`src/rtl/spn_key_sched.sv`:
```
`default_nettype none
// ============================================================================
// Module   : spn_key_sched
// Brief    : Sequential round-key generator. Latches a 32-bit master key on
//            start and streams NUM_ROUNDS+1 16-bit round keys over a
//            valid/ready handshake, ascending for encrypt, descending for
//            decrypt. Ki = rotl(master_key, 4*i)[31:16].
// Revision : 1.0 - initial release
// ============================================================================
module spn_key_sched #(
    parameter int NUM_ROUNDS = 4
) (
    input  logic        clk,
    input  logic        rst,
    input  logic        start,
    input  logic        mode,
    input  logic [31:0] master_key,
    input  logic        key_ready,
    output logic        key_valid,
    output logic [15:0] round_key,
    output logic [3:0]  round_idx,
    output logic        key_last,
    output logic        busy,
    output logic        done
);

    localparam logic [1:0] c_ST_IDLE = 2'd0;
    localparam logic [1:0] c_ST_EMIT = 2'd1;
    localparam logic [1:0] c_ST_DONE = 2'd2;

    // Index of the final key in an encrypt stream (first key of a decrypt stream)
    localparam logic [3:0] c_LAST_IDX = 4'(NUM_ROUNDS);
    // Decrypt starts at the last key, i.e. master key rotated by 4*NUM_ROUNDS
    localparam logic [5:0] c_DEC_ROT  = 6'((4 * NUM_ROUNDS) % 32);

    logic [1:0]  r_state;
    logic [31:0] r_key;
    logic [3:0]  r_idx;
    logic        r_mode;

    logic [63:0] w_dbl_key;
    logic [31:0] w_dec_init;
    logic        w_xfer;
    logic        w_last;

    // Constant left rotation via a doubled word: upper half of the shift is the rotated key
    assign w_dbl_key  = {master_key, master_key} << c_DEC_ROT;
    assign w_dec_init = w_dbl_key[63:32];

    assign w_last = r_mode ? (r_idx == 4'd0) : (r_idx == c_LAST_IDX);
    assign w_xfer = (r_state == c_ST_EMIT) && key_ready;

    // State, key register and index counter; the key register steps by a fixed
    // 4-bit rotation per accepted key so no barrel shifter sits in the loop.
    always_ff @(posedge clk) begin
        if (rst) begin
            r_state <= c_ST_IDLE;
            r_key   <= 32'd0;
            r_idx   <= 4'd0;
            r_mode  <= 1'b0;
        end else begin
            case (r_state)
                c_ST_IDLE: begin
                    if (start) begin
                        r_mode  <= mode;
                        r_key   <= mode ? w_dec_init : master_key;
                        r_idx   <= mode ? c_LAST_IDX : 4'd0;
                        r_state <= c_ST_EMIT;
                    end
                end
                c_ST_EMIT: begin
                    if (w_xfer) begin
                        if (w_last) begin
                            r_state <= c_ST_DONE;
                        end else if (r_mode) begin
                            r_key <= {r_key[3:0], r_key[31:4]};
                            r_idx <= r_idx - 4'd1;
                        end else begin
                            r_key <= {r_key[27:0], r_key[31:28]};
                            r_idx <= r_idx + 4'd1;
                        end
                    end
                end
                c_ST_DONE: begin
                    r_state <= c_ST_IDLE;
                end
                default: begin
                    r_state <= c_ST_IDLE;
                end
            endcase
        end
    end

    // Outputs decode only from state and registers; no path from key_ready or start
    assign key_valid = (r_state == c_ST_EMIT);
    assign busy      = (r_state != c_ST_IDLE);
    assign done      = (r_state == c_ST_DONE);
    assign round_key = r_key[31:16];
    assign round_idx = r_idx;
    assign key_last  = key_valid && w_last;

endmodule
`default_nettype wire
```
`config.mk`:
```
export PLATFORM = asap7
export DESIGN_NAME = spn_key_sched
export DESIGN_NICKNAME = d
export VERILOG_FILES = /design/src/rtl/spn_key_sched.sv
export SDC_FILE = /design/constraint.sdc
export NUM_CORES = 1
export LEC_CHECK = 0
export ABC_AREA = 1
export BUFFER_PORTS_ARGS = -buffer_cell BUFx4_ASAP7_75t_R
export CORE_AREA = 2 2 11.5 12.6
export CORNER = WC
export DETAILED_ROUTE_END_ITERATION = 16
export DIE_AREA = 0 0 13.5 14.6
export PLACE_DENSITY = 0.82
export REMOVE_ABC_BUFFERS = 1
export SYNTH_ARGS = -nofsm -noshare
export SYNTH_HDL_FRONTEND = slang
export SYNTH_SLANG_ARGS = --single-unit
```
`constraint.sdc`:
```
# times in ps, capacitances in fF
create_clock -name clk -period 420 [get_ports clk]
set_clock_uncertainty 10 [all_clocks]
set_input_delay 84 -clock clk [delete_from_list [all_inputs] [get_ports clk]]
set_output_delay 84 -clock clk [all_outputs]
set_load 1 [all_outputs]
```
==> results of run 1 <==
[metal layers]
layer | track usage | routed length, µm | vias to the layer above
M7 | 0 | 0 | -
M4 | 0.0265 | 105 | 40
M5 | 0.0156 | 36 | 0
M3 | 0.140 | 558 | 183
M6 | 0 | 0 | 0
M2 | 0.127 | 363 | 2003
M1 | - | - | 1500
[area by class of cell]
type	count	area, µm²
clock buffer	8	0.977
fill	471	36.3
inverter	33	1.56
multi-input combinational	316	33.8
sequential	39	11.4
tap	76	2.22
timing repair buffer	97	10.2
[cells by family after synthesis]
| logic type | count (synthesis) |
|---|---|
| simple gates | 173 |
| compound gates | 141 |
| buf+inv | 79 |
| flops | 39 |
| xor+xnor | 1 |
| fa+ha+maj | 1 |
[synth_stat cells]
| master | number | area (µm²) |
|---|---|---|
| AO21x1 | 82 | 7.17 |
| INVx4 | 1 | 0.0875 |
| NOR3x1 | 2 | 0.321 |
| XOR2x2 | 1 | 0.160 |
| NAND3x2 | 1 | 0.292 |
| AND2x2 | 20 | 1.75 |
| OR3x1 | 2 | 0.175 |
| BUFx3 | 7 | 0.612 |
| INVx2 | 1 | 0.0583 |
| OA21x2 | 34 | 3.47 |
| BUFx4f | 1 | 0.117 |
| NAND2x1 | 42 | 3.67 |
| DFFHQNx1 | 39 | 11.4 |
| BUFx2 | 35 | 2.55 |
| AND3x1 | 1 | 0.0875 |
| AND2x4 | 29 | 4.23 |
| OAI21x1 | 3 | 0.350 |
| NOR2x2 | 31 | 4.52 |
| NAND2x2 | 2 | 0.292 |
| BUFx12f | 3 | 0.787 |
| NOR2x1 | 25 | 2.19 |
| OR2x2 | 16 | 1.40 |
| INVx1 | 31 | 1.36 |
| AOI22x1 | 17 | 2.48 |
| FAx1 | 1 | 0.204 |
| NAND3x1 | 2 | 0.321 |
| AOI21x1 | 5 | 0.583 |
[stage by stage]
| step | hold WS (ps) | cells |
|---|---|---|
| floorplan | 65.3 | 388 |
| global route | 58.9 | 569 |
| CTS | 56.0 | 562 |
| global placement | 88.0 | 543 |
| detailed placement | 90.1 | 543 |
| finish | 57.6 | 569 |
[worst max path at each step]
stage / to / start / cells past startpoint
final: key_last / r_state[1] / 5
after detailed placement: r_key[18] / r_mode / 7
after floorplan: r_key[4] / r_mode / 6
after global routing: key_last / round_idx[0] / 5
after global placement: r_key[14] / r_mode / 7
after CTS: done / r_state[0] / 4
[registers in the layout (all words and copies together), names as in the netlist]
| register | flops |
|---|---|
| r_key | 32 |
| round_idx | 4 |
| r_state | 2 |
| r_mode | 1 |
[repair_timing]
item | CTS | global route
hold buffers | 0 | 0
setup buffers | 11 | 7
endpoints found under the setup margin | 26 | 35
resized for setup | 13 | 11
gates cloned | 0 | 0
pin swaps | 4 | 5
[report_power, final]
part           internal (mW)  switching (mW)  leakage (nW)
combinational         0.0933          0.0783           649
clock                 0.0330          0.0294          17.4
sequential             0.104         0.00998           111
==> run_results.csv, run 1 <==
group,metric,value,unit
outcome,status,"completed",
power,power_density,5790,nW/µm²
cts,clock_latency,82,ps
detailed_routing,vias,3726,
timing,finalSetupViolations,0,
setup_path,crit_path_end_kind,"output port",
placement,place_area,56.9,µm²
min_path,hold_class,"in2reg",
detailed_routing,wirelength,1060,µm
placement,dp_slack,3.96,ps
min_path,holdPathEnd,"r_state[0]",
detailed_routing,drc,0,
synthesis,synth.distinct_cells,27,
placement,gp_congestion,0.536,
layout,nets,530,
global_route,grt_pass1_wl,1670,µm
setup_path,cp_num_buf_inv,3,
cts,cts_tree,"built",
timing,worst_slew_margin_rel,0.592,
synthesis,yosys.area_share.adder,0.00403,
setup_path,cpMostUsedCell,"INVx2",
setup_path,critPathTopFamily,"flip-flops",
synthesis,synth_compound_area_frac,0.278,
detailed_routing,drt_pass1_iterations,3,
min_path,worstHoldPathCells,2,
timing,drv_slew,0,
global_route,grt_overflow,0,
flow_run,cap_violations,0,
synthesis,yosysWarningCount,1,
detailed_routing,first_iter_violations,74,
setup_path,arrival,323,ps
setup_path,cp_max_fo,3,
cts,clockBufferDepth,2,
setup_path,timing.rr.start,"r_mode",
global_route,grt_max_degree,52,
setup_path,rrSetupSlack,4,ps
timing,fmax,2400,MHz
timing,period_needed,417,ps
layout,syn_to_final_growth,18.8,%
global_route,track_usage,0.0641,
power,power,0.348,mW
placement,numPortBuffers,60,
layout,drive_gt1_frac,0.503,
layout,design_area,60.1,µm²
timing,finalHoldViolCount,0,
floorplan,start_util,0.525,
setup_path,cp-start-kind,"flop",
setup_path,crit_type,"reg2out",
detailed_routing,wl_per_cell,1.87,µm
power,ir_worst_vdd,0.00232,V
cts,clk_pin_slew_worst_paths,60,ps
setup_path,slowest_delay,101,ps
layout,diodes,0,
synthesis,syn_area,50.6,µm²
floorplan,die_y,14.6,µm
setup_path,cp_cell_sequence,"INVx2 -> NOR2x2 -> NAND3x2 -> INVx2 -> BUFx6f",
floorplan,fp.dieW,13.5,µm
synthesis,synth_seq_cells,39,
floorplan,ioPinCount,61,
global_route,grt_pass1_vias,3522,
setup_path,cpMaxStageDelayCell,"DFFHQNx1",
detailed_routing,viasPerCell,6.55,
floorplan,dieArea,197,µm²
detailed_routing,ant_nets,0,
synthesis,synth_comb_area_leader,"simple AND/OR/NAND/NOR gates",
synthesis,yosysSeqAreaShare,0.225,
timing,fin_ws,3.42,ps
setup_path,r2r_cells,8,
timing,tns,0,ps
min_path,hp-start,"rst",
synthesis,avgSynthCellArea,0.117,µm²
synthesis,netlist_instances,434,
floorplan,num_rows,38,
synthesis,synth_xor_xnor_area_share,0.00317,
layout,utilization,0.624,
timing,post-route-period-util,0.992,
cts,cts_buffers,5,
placement,dpl.hpwl,781,µm
timing,worst_pin_slew,130,ps
setup_path,r2r-end,"r_key[5]",
setup_path,required,326,ps
layout,final_common_cell,"AO21x1",
floorplan,core_region_area,96.4,µm²
timing,rsz0062_at_grt,"yes",
layout,final_cell_mix,"82 x AO21x1, 59 x BUFx4, 42 x NAND2x1",
synthesis,synth-simple-area-share,0.380,
cts,cts_root_buf,"BUFx2",
power,leakagePower,777,nW
cts,cts_htree_levels,2,
cts,cts.sinks,39,
Power figures use the tool's default switching activity.
==> inputs of run 2 (changes only) <==
SETUP_SLACK_MARGIN = 10.0   (was default)
==> run 2 against run 1 <==
The flow now finishes with violations (negative setup slack). First-iteration DRC count grew 11%. Final cell count is the same. Wire length grew 0.47%. Global-route usage is essentially flat. Setup slack lost 3.8 ps. Sequential power is essentially flat. Critical path depth is the same. Maximum frequency shrank 0.91%. Sequential share of layout area shrank 0.10 points. Critical endpoint unchanged. Largest cell class unchanged. Largest power group unchanged.
==> run_results.csv, run 2 (synthesis gave the netlist of run 1 again) <==
group,metric,value,unit
cts,cts_root_buf,"BUFx2",
outcome,violations,"negative setup slack",
setup_path,crit_path_end_kind,"output port",
layout,final_common_cell,"AO21x1",
timing,fin_ws,-0.388,ps
cts,clockBufferDepth,2,
cts,cts_buffers,5,
setup_path,cp-start-kind,"flop",
layout,top_register,"r_key",
setup_path,slowest_delay,101,ps
setup_path,cpMaxStageDelayCell,"DFFHQNx1",
flow_run,cap_violations,0,
placement,dpl.hpwl,781,µm
setup_path,cp_cell_sequence,"INVx2 -> NOR2x2 -> NAND3x2 -> INVx2 -> BUFx6f",
cts,holdBufCountCts,0,
layout,drive_gt1_frac,0.503,
placement,gp_congestion,0.536,
global_route,grt_pass1_vias,3487,
placement,numPortBuffers,60,
detailed_routing,drt_pass1_iterations,3,
floorplan,ioPinCount,61,
setup_path,cp_max_fo,3,
layout,design_area,60.5,µm²
layout,diodes,0,
global_route,grt_pass1_wl,1670,µm
cts,clock_latency,82,ps
layout,utilization,0.627,
setup_path,cpMostUsedCell,"INVx2",
timing,drv_slew,0,
floorplan,dieArea,197,µm²
detailed_routing,wl_per_cell,1.88,µm
timing,rsz0062_at_grt,"yes",
timing,period_needed,420,ps
setup_path,required,326,ps
layout,largest_register_ffs,32,
setup_path,crit_type,"reg2out",
setup_path,arrival,326,ps
layout,fillers,471,
detailed_routing,vias,3733,
timing,fmax,2380,MHz
detailed_routing,first_iter_violations,82,
floorplan,start_util,0.525,
global_route,grt_overflow,0,
floorplan,core_region_area,96.4,µm²
placement,dp_slack,3.96,ps
detailed_routing,ant_nets,0,
global_route,grt_max_degree,52,
timing,tns,-0.508,ps
power,power_density,5790,nW/µm²
detailed_routing,wirelength,1070,µm
placement,placed_cells,543,
detailed_routing,drc,0,
layout,instances_no_fill,569,
floorplan,num_rows,38,
placement,place_area,56.9,µm²
floorplan,die_y,14.6,µm
timing,worst_pin_slew,132,ps
power,leakagePower,788,nW
layout,syn_to_final_growth,19.5,%
detailed_routing,viasPerCell,6.56,
timing,finalHoldViolCount,0,
timing,worst_slew_margin_rel,0.587,
min_path,hold_class,"in2reg",
layout,nets,530,
timing,finalSetupViolations,2,
timing,post-route-period-util,1.00,
floorplan,fp.dieW,13.5,µm
layout,final_cell_mix,"82 x AO21x1, 57 x BUFx4, 42 x NAND2x1",
layout,multi_input_area,33.8,µm²
power,ir_worst_vdd,0.00225,V
outcome,status,"finished with violations",
global_route,track_usage,0.0638,
cts,cts.sinks,39,
cts,cts_tree,"built",
layout,register_area,11.4,µm²
cts,cts_htree_levels,2,
cts,clk_pin_slew_worst_paths,58,ps
==> run 2: metal layers <==
metal | wire, µm | GRT usage
M6 | 0 | 0
M5 | 36 | 0.0156
M4 | 95 | 0.0261
M7 | 0 | 0
M2 | 370 | 0.128
M3 | 567 | 0.139
==> run 2: path summary, 6_finish.rpt <==
| check | startpoint | endpoint | slack (ps) | depth (start not counted) |
|---|---|---|---|---|
| hold reg to reg | r_key[21] | r_key[21] | 99 | 2 |
| setup reg to reg | r_mode | r_key[5] | -0.1 | 8 |
| hold / removal | rst | r_state[0] | 57 | 2 |
| setup / recovery | r_state[1] | key_last | -0.4 | 5 |
==> run 2: what timing repair did <==
item,4_1_cts,5_1_grt
setup buffers,11,7
pin swaps,5,6
resized for setup,24,11
hold endpoints to repair,0,0
setup endpoints to repair,34,37
==> run 2: power by group <==
| part | total, mW | internal, mW | switching, mW |
|---|---|---|---|
| clock network | 0.0623 | 0.0330 | 0.0293 |
| logic | 0.174 | 0.0946 | 0.0788 |
| registers | 0.114 | 0.104 | 0.0100 |
==> run 2: worst max-delay path: cells and delay by family (launching register included) <==
family                 cells  cell delay [ps]
AND/OR/NAND/NOR            2               67
flip-flops                 1              101
buffers and inverters      3               75
==> run 2: final cells by class <==
type / count / area share
inverter: 33 / 0.0263
clock buffer: 8 / 0.0162
timing repair buffer: 97 / 0.173
multi-input combinational: 316 / 0.559
tap: 76 / 0.0367
sequential: 39 / 0.189
==> run 2: stage by stage <==
step	hold WS, ps	total power, mW
floorplan	65.3	0.241
global placement	88.0	0.279
detailed placement	90.1	0.280
CTS	56.0	0.348
global route	57.9	0.361
finish	57.3	0.350
==> inputs of run 3 (changes only) <==
TNS_END_PERCENT = 20   (was default)
==> run 3 against run 2 <==
The run now ends clean. Core utilization decreased by 0.35 points. Clock power grew 0.6%. Wire length down 0.37%. Critical endpoint is now r_key[5]. Highest routed layer unchanged. Critical path depth increased by 3. Power down 0.20%. Non-clock buffer count fell by 1.
==> run_results.csv, run 3 (synthesis gave the netlist of run 1 again) <==
group,metric,value,unit
layout,nets,529,
cts,cts_buffers,5,
global_route,grt_pass1_wl,1670,µm
setup_path,timing.rr.start,"r_mode",
timing,period_needed,419,ps
placement,dpl.hpwl,781,µm
floorplan,die_y,14.6,µm
setup_path,critPathTopFamily,"buffers and inverters",
placement,numPortBuffers,60,
timing,worst_slew_margin_rel,0.599,
layout,syn_to_final_growth,18.8,%
min_path,hp-start,"rst",
outcome,status,"completed",
min_path,worstHoldPathCells,2,
layout,largest_register_ffs,32,
power,ir_worst_vdd,0.00215,V
floorplan,dieArea,197,µm²
setup_path,crit_type,"reg2reg",
global_route,grt_max_degree,52,
layout,final_cell_mix,"82 x AO21x1, 59 x BUFx4, 42 x NAND2x1",
setup_path,cp_cell_sequence,"XOR2x2 -> NAND3x2 -> BUFx2 -> NAND2x2 -> INVx4 -> BUFx12f -> AND2x2 -> NOR2x1",
placement,gp_congestion,0.536,
min_path,hold_class,"in2reg",
detailed_routing,drt_pass1_iterations,2,
timing,post-route-period-util,0.997,
cts,cts.sinks,39,
detailed_routing,first_iter_violations,82,
flow_run,cap_violations,0,
layout,diodes,0,
setup_path,r2r_cells,8,
cts,holdBufCountCts,0,
floorplan,core_region_area,96.4,µm²
detailed_routing,ant_nets,0,
global_route,grt_overflow,0,
cts,cts_root_buf,"BUFx2",
setup_path,cp_max_fo,13,
cts,clockBufferDepth,2,
min_path,holdPathEnd,"round_idx[0]",
setup_path,slowest_delay,106,ps
cts,cts_htree_levels,2,
timing,finalHoldViolCount,0,
timing,finalSetupViolations,0,
detailed_routing,drc,0,
setup_path,r2r-end,"r_key[5]",
cts,clk_pin_slew_worst_paths,58,ps
setup_path,arrival,470,ps
timing,tns,0,ps
setup_path,crit_path_end_kind,"flop",
detailed_routing,wirelength,1070,µm
layout,design_area,60.1,µm²
floorplan,ioPinCount,61,
power,leakagePower,780,nW
floorplan,start_util,0.525,
cts,cts_tree,"built",
setup_path,cpMaxStageDelayCell,"DFFHQNx2",
setup_path,cp-start-kind,"flop",
detailed_routing,wl_per_cell,1.88,µm
timing,rsz0062_at_grt,"yes",
detailed_routing,viasPerCell,6.57,
layout,drive_gt1_frac,0.500,
layout,fillers,474,
floorplan,num_rows,38,
cts,clock_latency,82,ps
setup_path,cp_num_buf_inv,3,
setup_path,rrSetupSlack,1,ps
detailed_routing,vias,3734,
global_route,track_usage,0.0639,
power,power_density,5810,nW/µm²
setup_path,required,471,ps
timing,fmax,2390,MHz
layout,top_register,"r_key",
floorplan,fp.dieW,13.5,µm
global_route,grt_pass1_vias,3495,
timing,drv_slew,0,
timing,worst_pin_slew,128,ps
placement,place_area,56.9,µm²
layout,final_common_cell,"AO21x1",
run 3: power breakdown:
part | switching (mW) | internal [mW]
logic | 0.0782 | 0.0940
clock network | 0.0296 | 0.0330
registers | 0.0100 | 0.104
run 3: repair_timing:
item | in CTS | in global routing
setup buffers | 11 | 6
setup endpoints to repair | 34 | 37
pin swaps | 4 | 6
resized for setup | 18 | 9
cloned | 0 | 0
run 3: cell type report:
class	instances	area, µm²	share of cell area
multi-input cells	316	33.7	0.560
flip-flops and latches	39	11.4	0.190
repair buffers	96	10.3	0.171
well taps	76	2.22	0.0369
inverters	33	1.57	0.0262
clock buffers	8	0.977	0.0162
run 3: routing by layer:
metal / part of all wire / up-vias / wire length, µm / GRT usage
M4: 0.094 / 38 / 100 / 0.0265
M7: 0 / - / 0 / 0
M3: 0.53 / 182 / 565 / 0.139
M5: 0.033 / 0 / 35 / 0.0156
M1: - / 1499 / - / -
M2: 0.34 / 2015 / 363 / 0.127
M6: 0 / 0 / 0 / 0
run 3: worst max-delay path by stage:
stage | start | end | slack (ps) | cells after the start
floorplan | r_mode | r_key[4] | -318 | 6
global placement | r_mode | r_key[14] | 8 | 7
detailed placement | r_mode | r_key[18] | 4 | 7
CTS | round_idx[1] | key_last | 1 | 5
global route | round_idx[0] | key_last | -12 | 5
finish | r_mode | r_key[5] | 1 | 8
run 3: worst reg2reg max path, stage delays in order (launching register included):
cell	delay, ps
DFFHQNx2	106
XOR2x2	67
NAND3x2	21
BUFx2	40
NAND2x2	33
INVx4	30
BUFx12f	39
AND2x2	37
NOR2x1	17
run 3: metrics by stage:
| stage | total power, mW | std cells | worst slack (ps) | hold slack [ps] | util |
|---|---|---|---|---|---|
| global route | 0.360 | 568 | -12.1 | 55.5 | 0.624 |
| global placement | 0.279 | 543 | 8.25 | 88.0 | 0.590 |
| CTS | 0.346 | 562 | 0.988 | 56.0 | 0.616 |
| finish | 0.349 | 568 | 1.17 | 57.1 | 0.624 |
| floorplan | 0.241 | 388 | -318 | 65.3 | - |
| detailed placement | 0.280 | 543 | 3.96 | 90.1 | 0.590 |
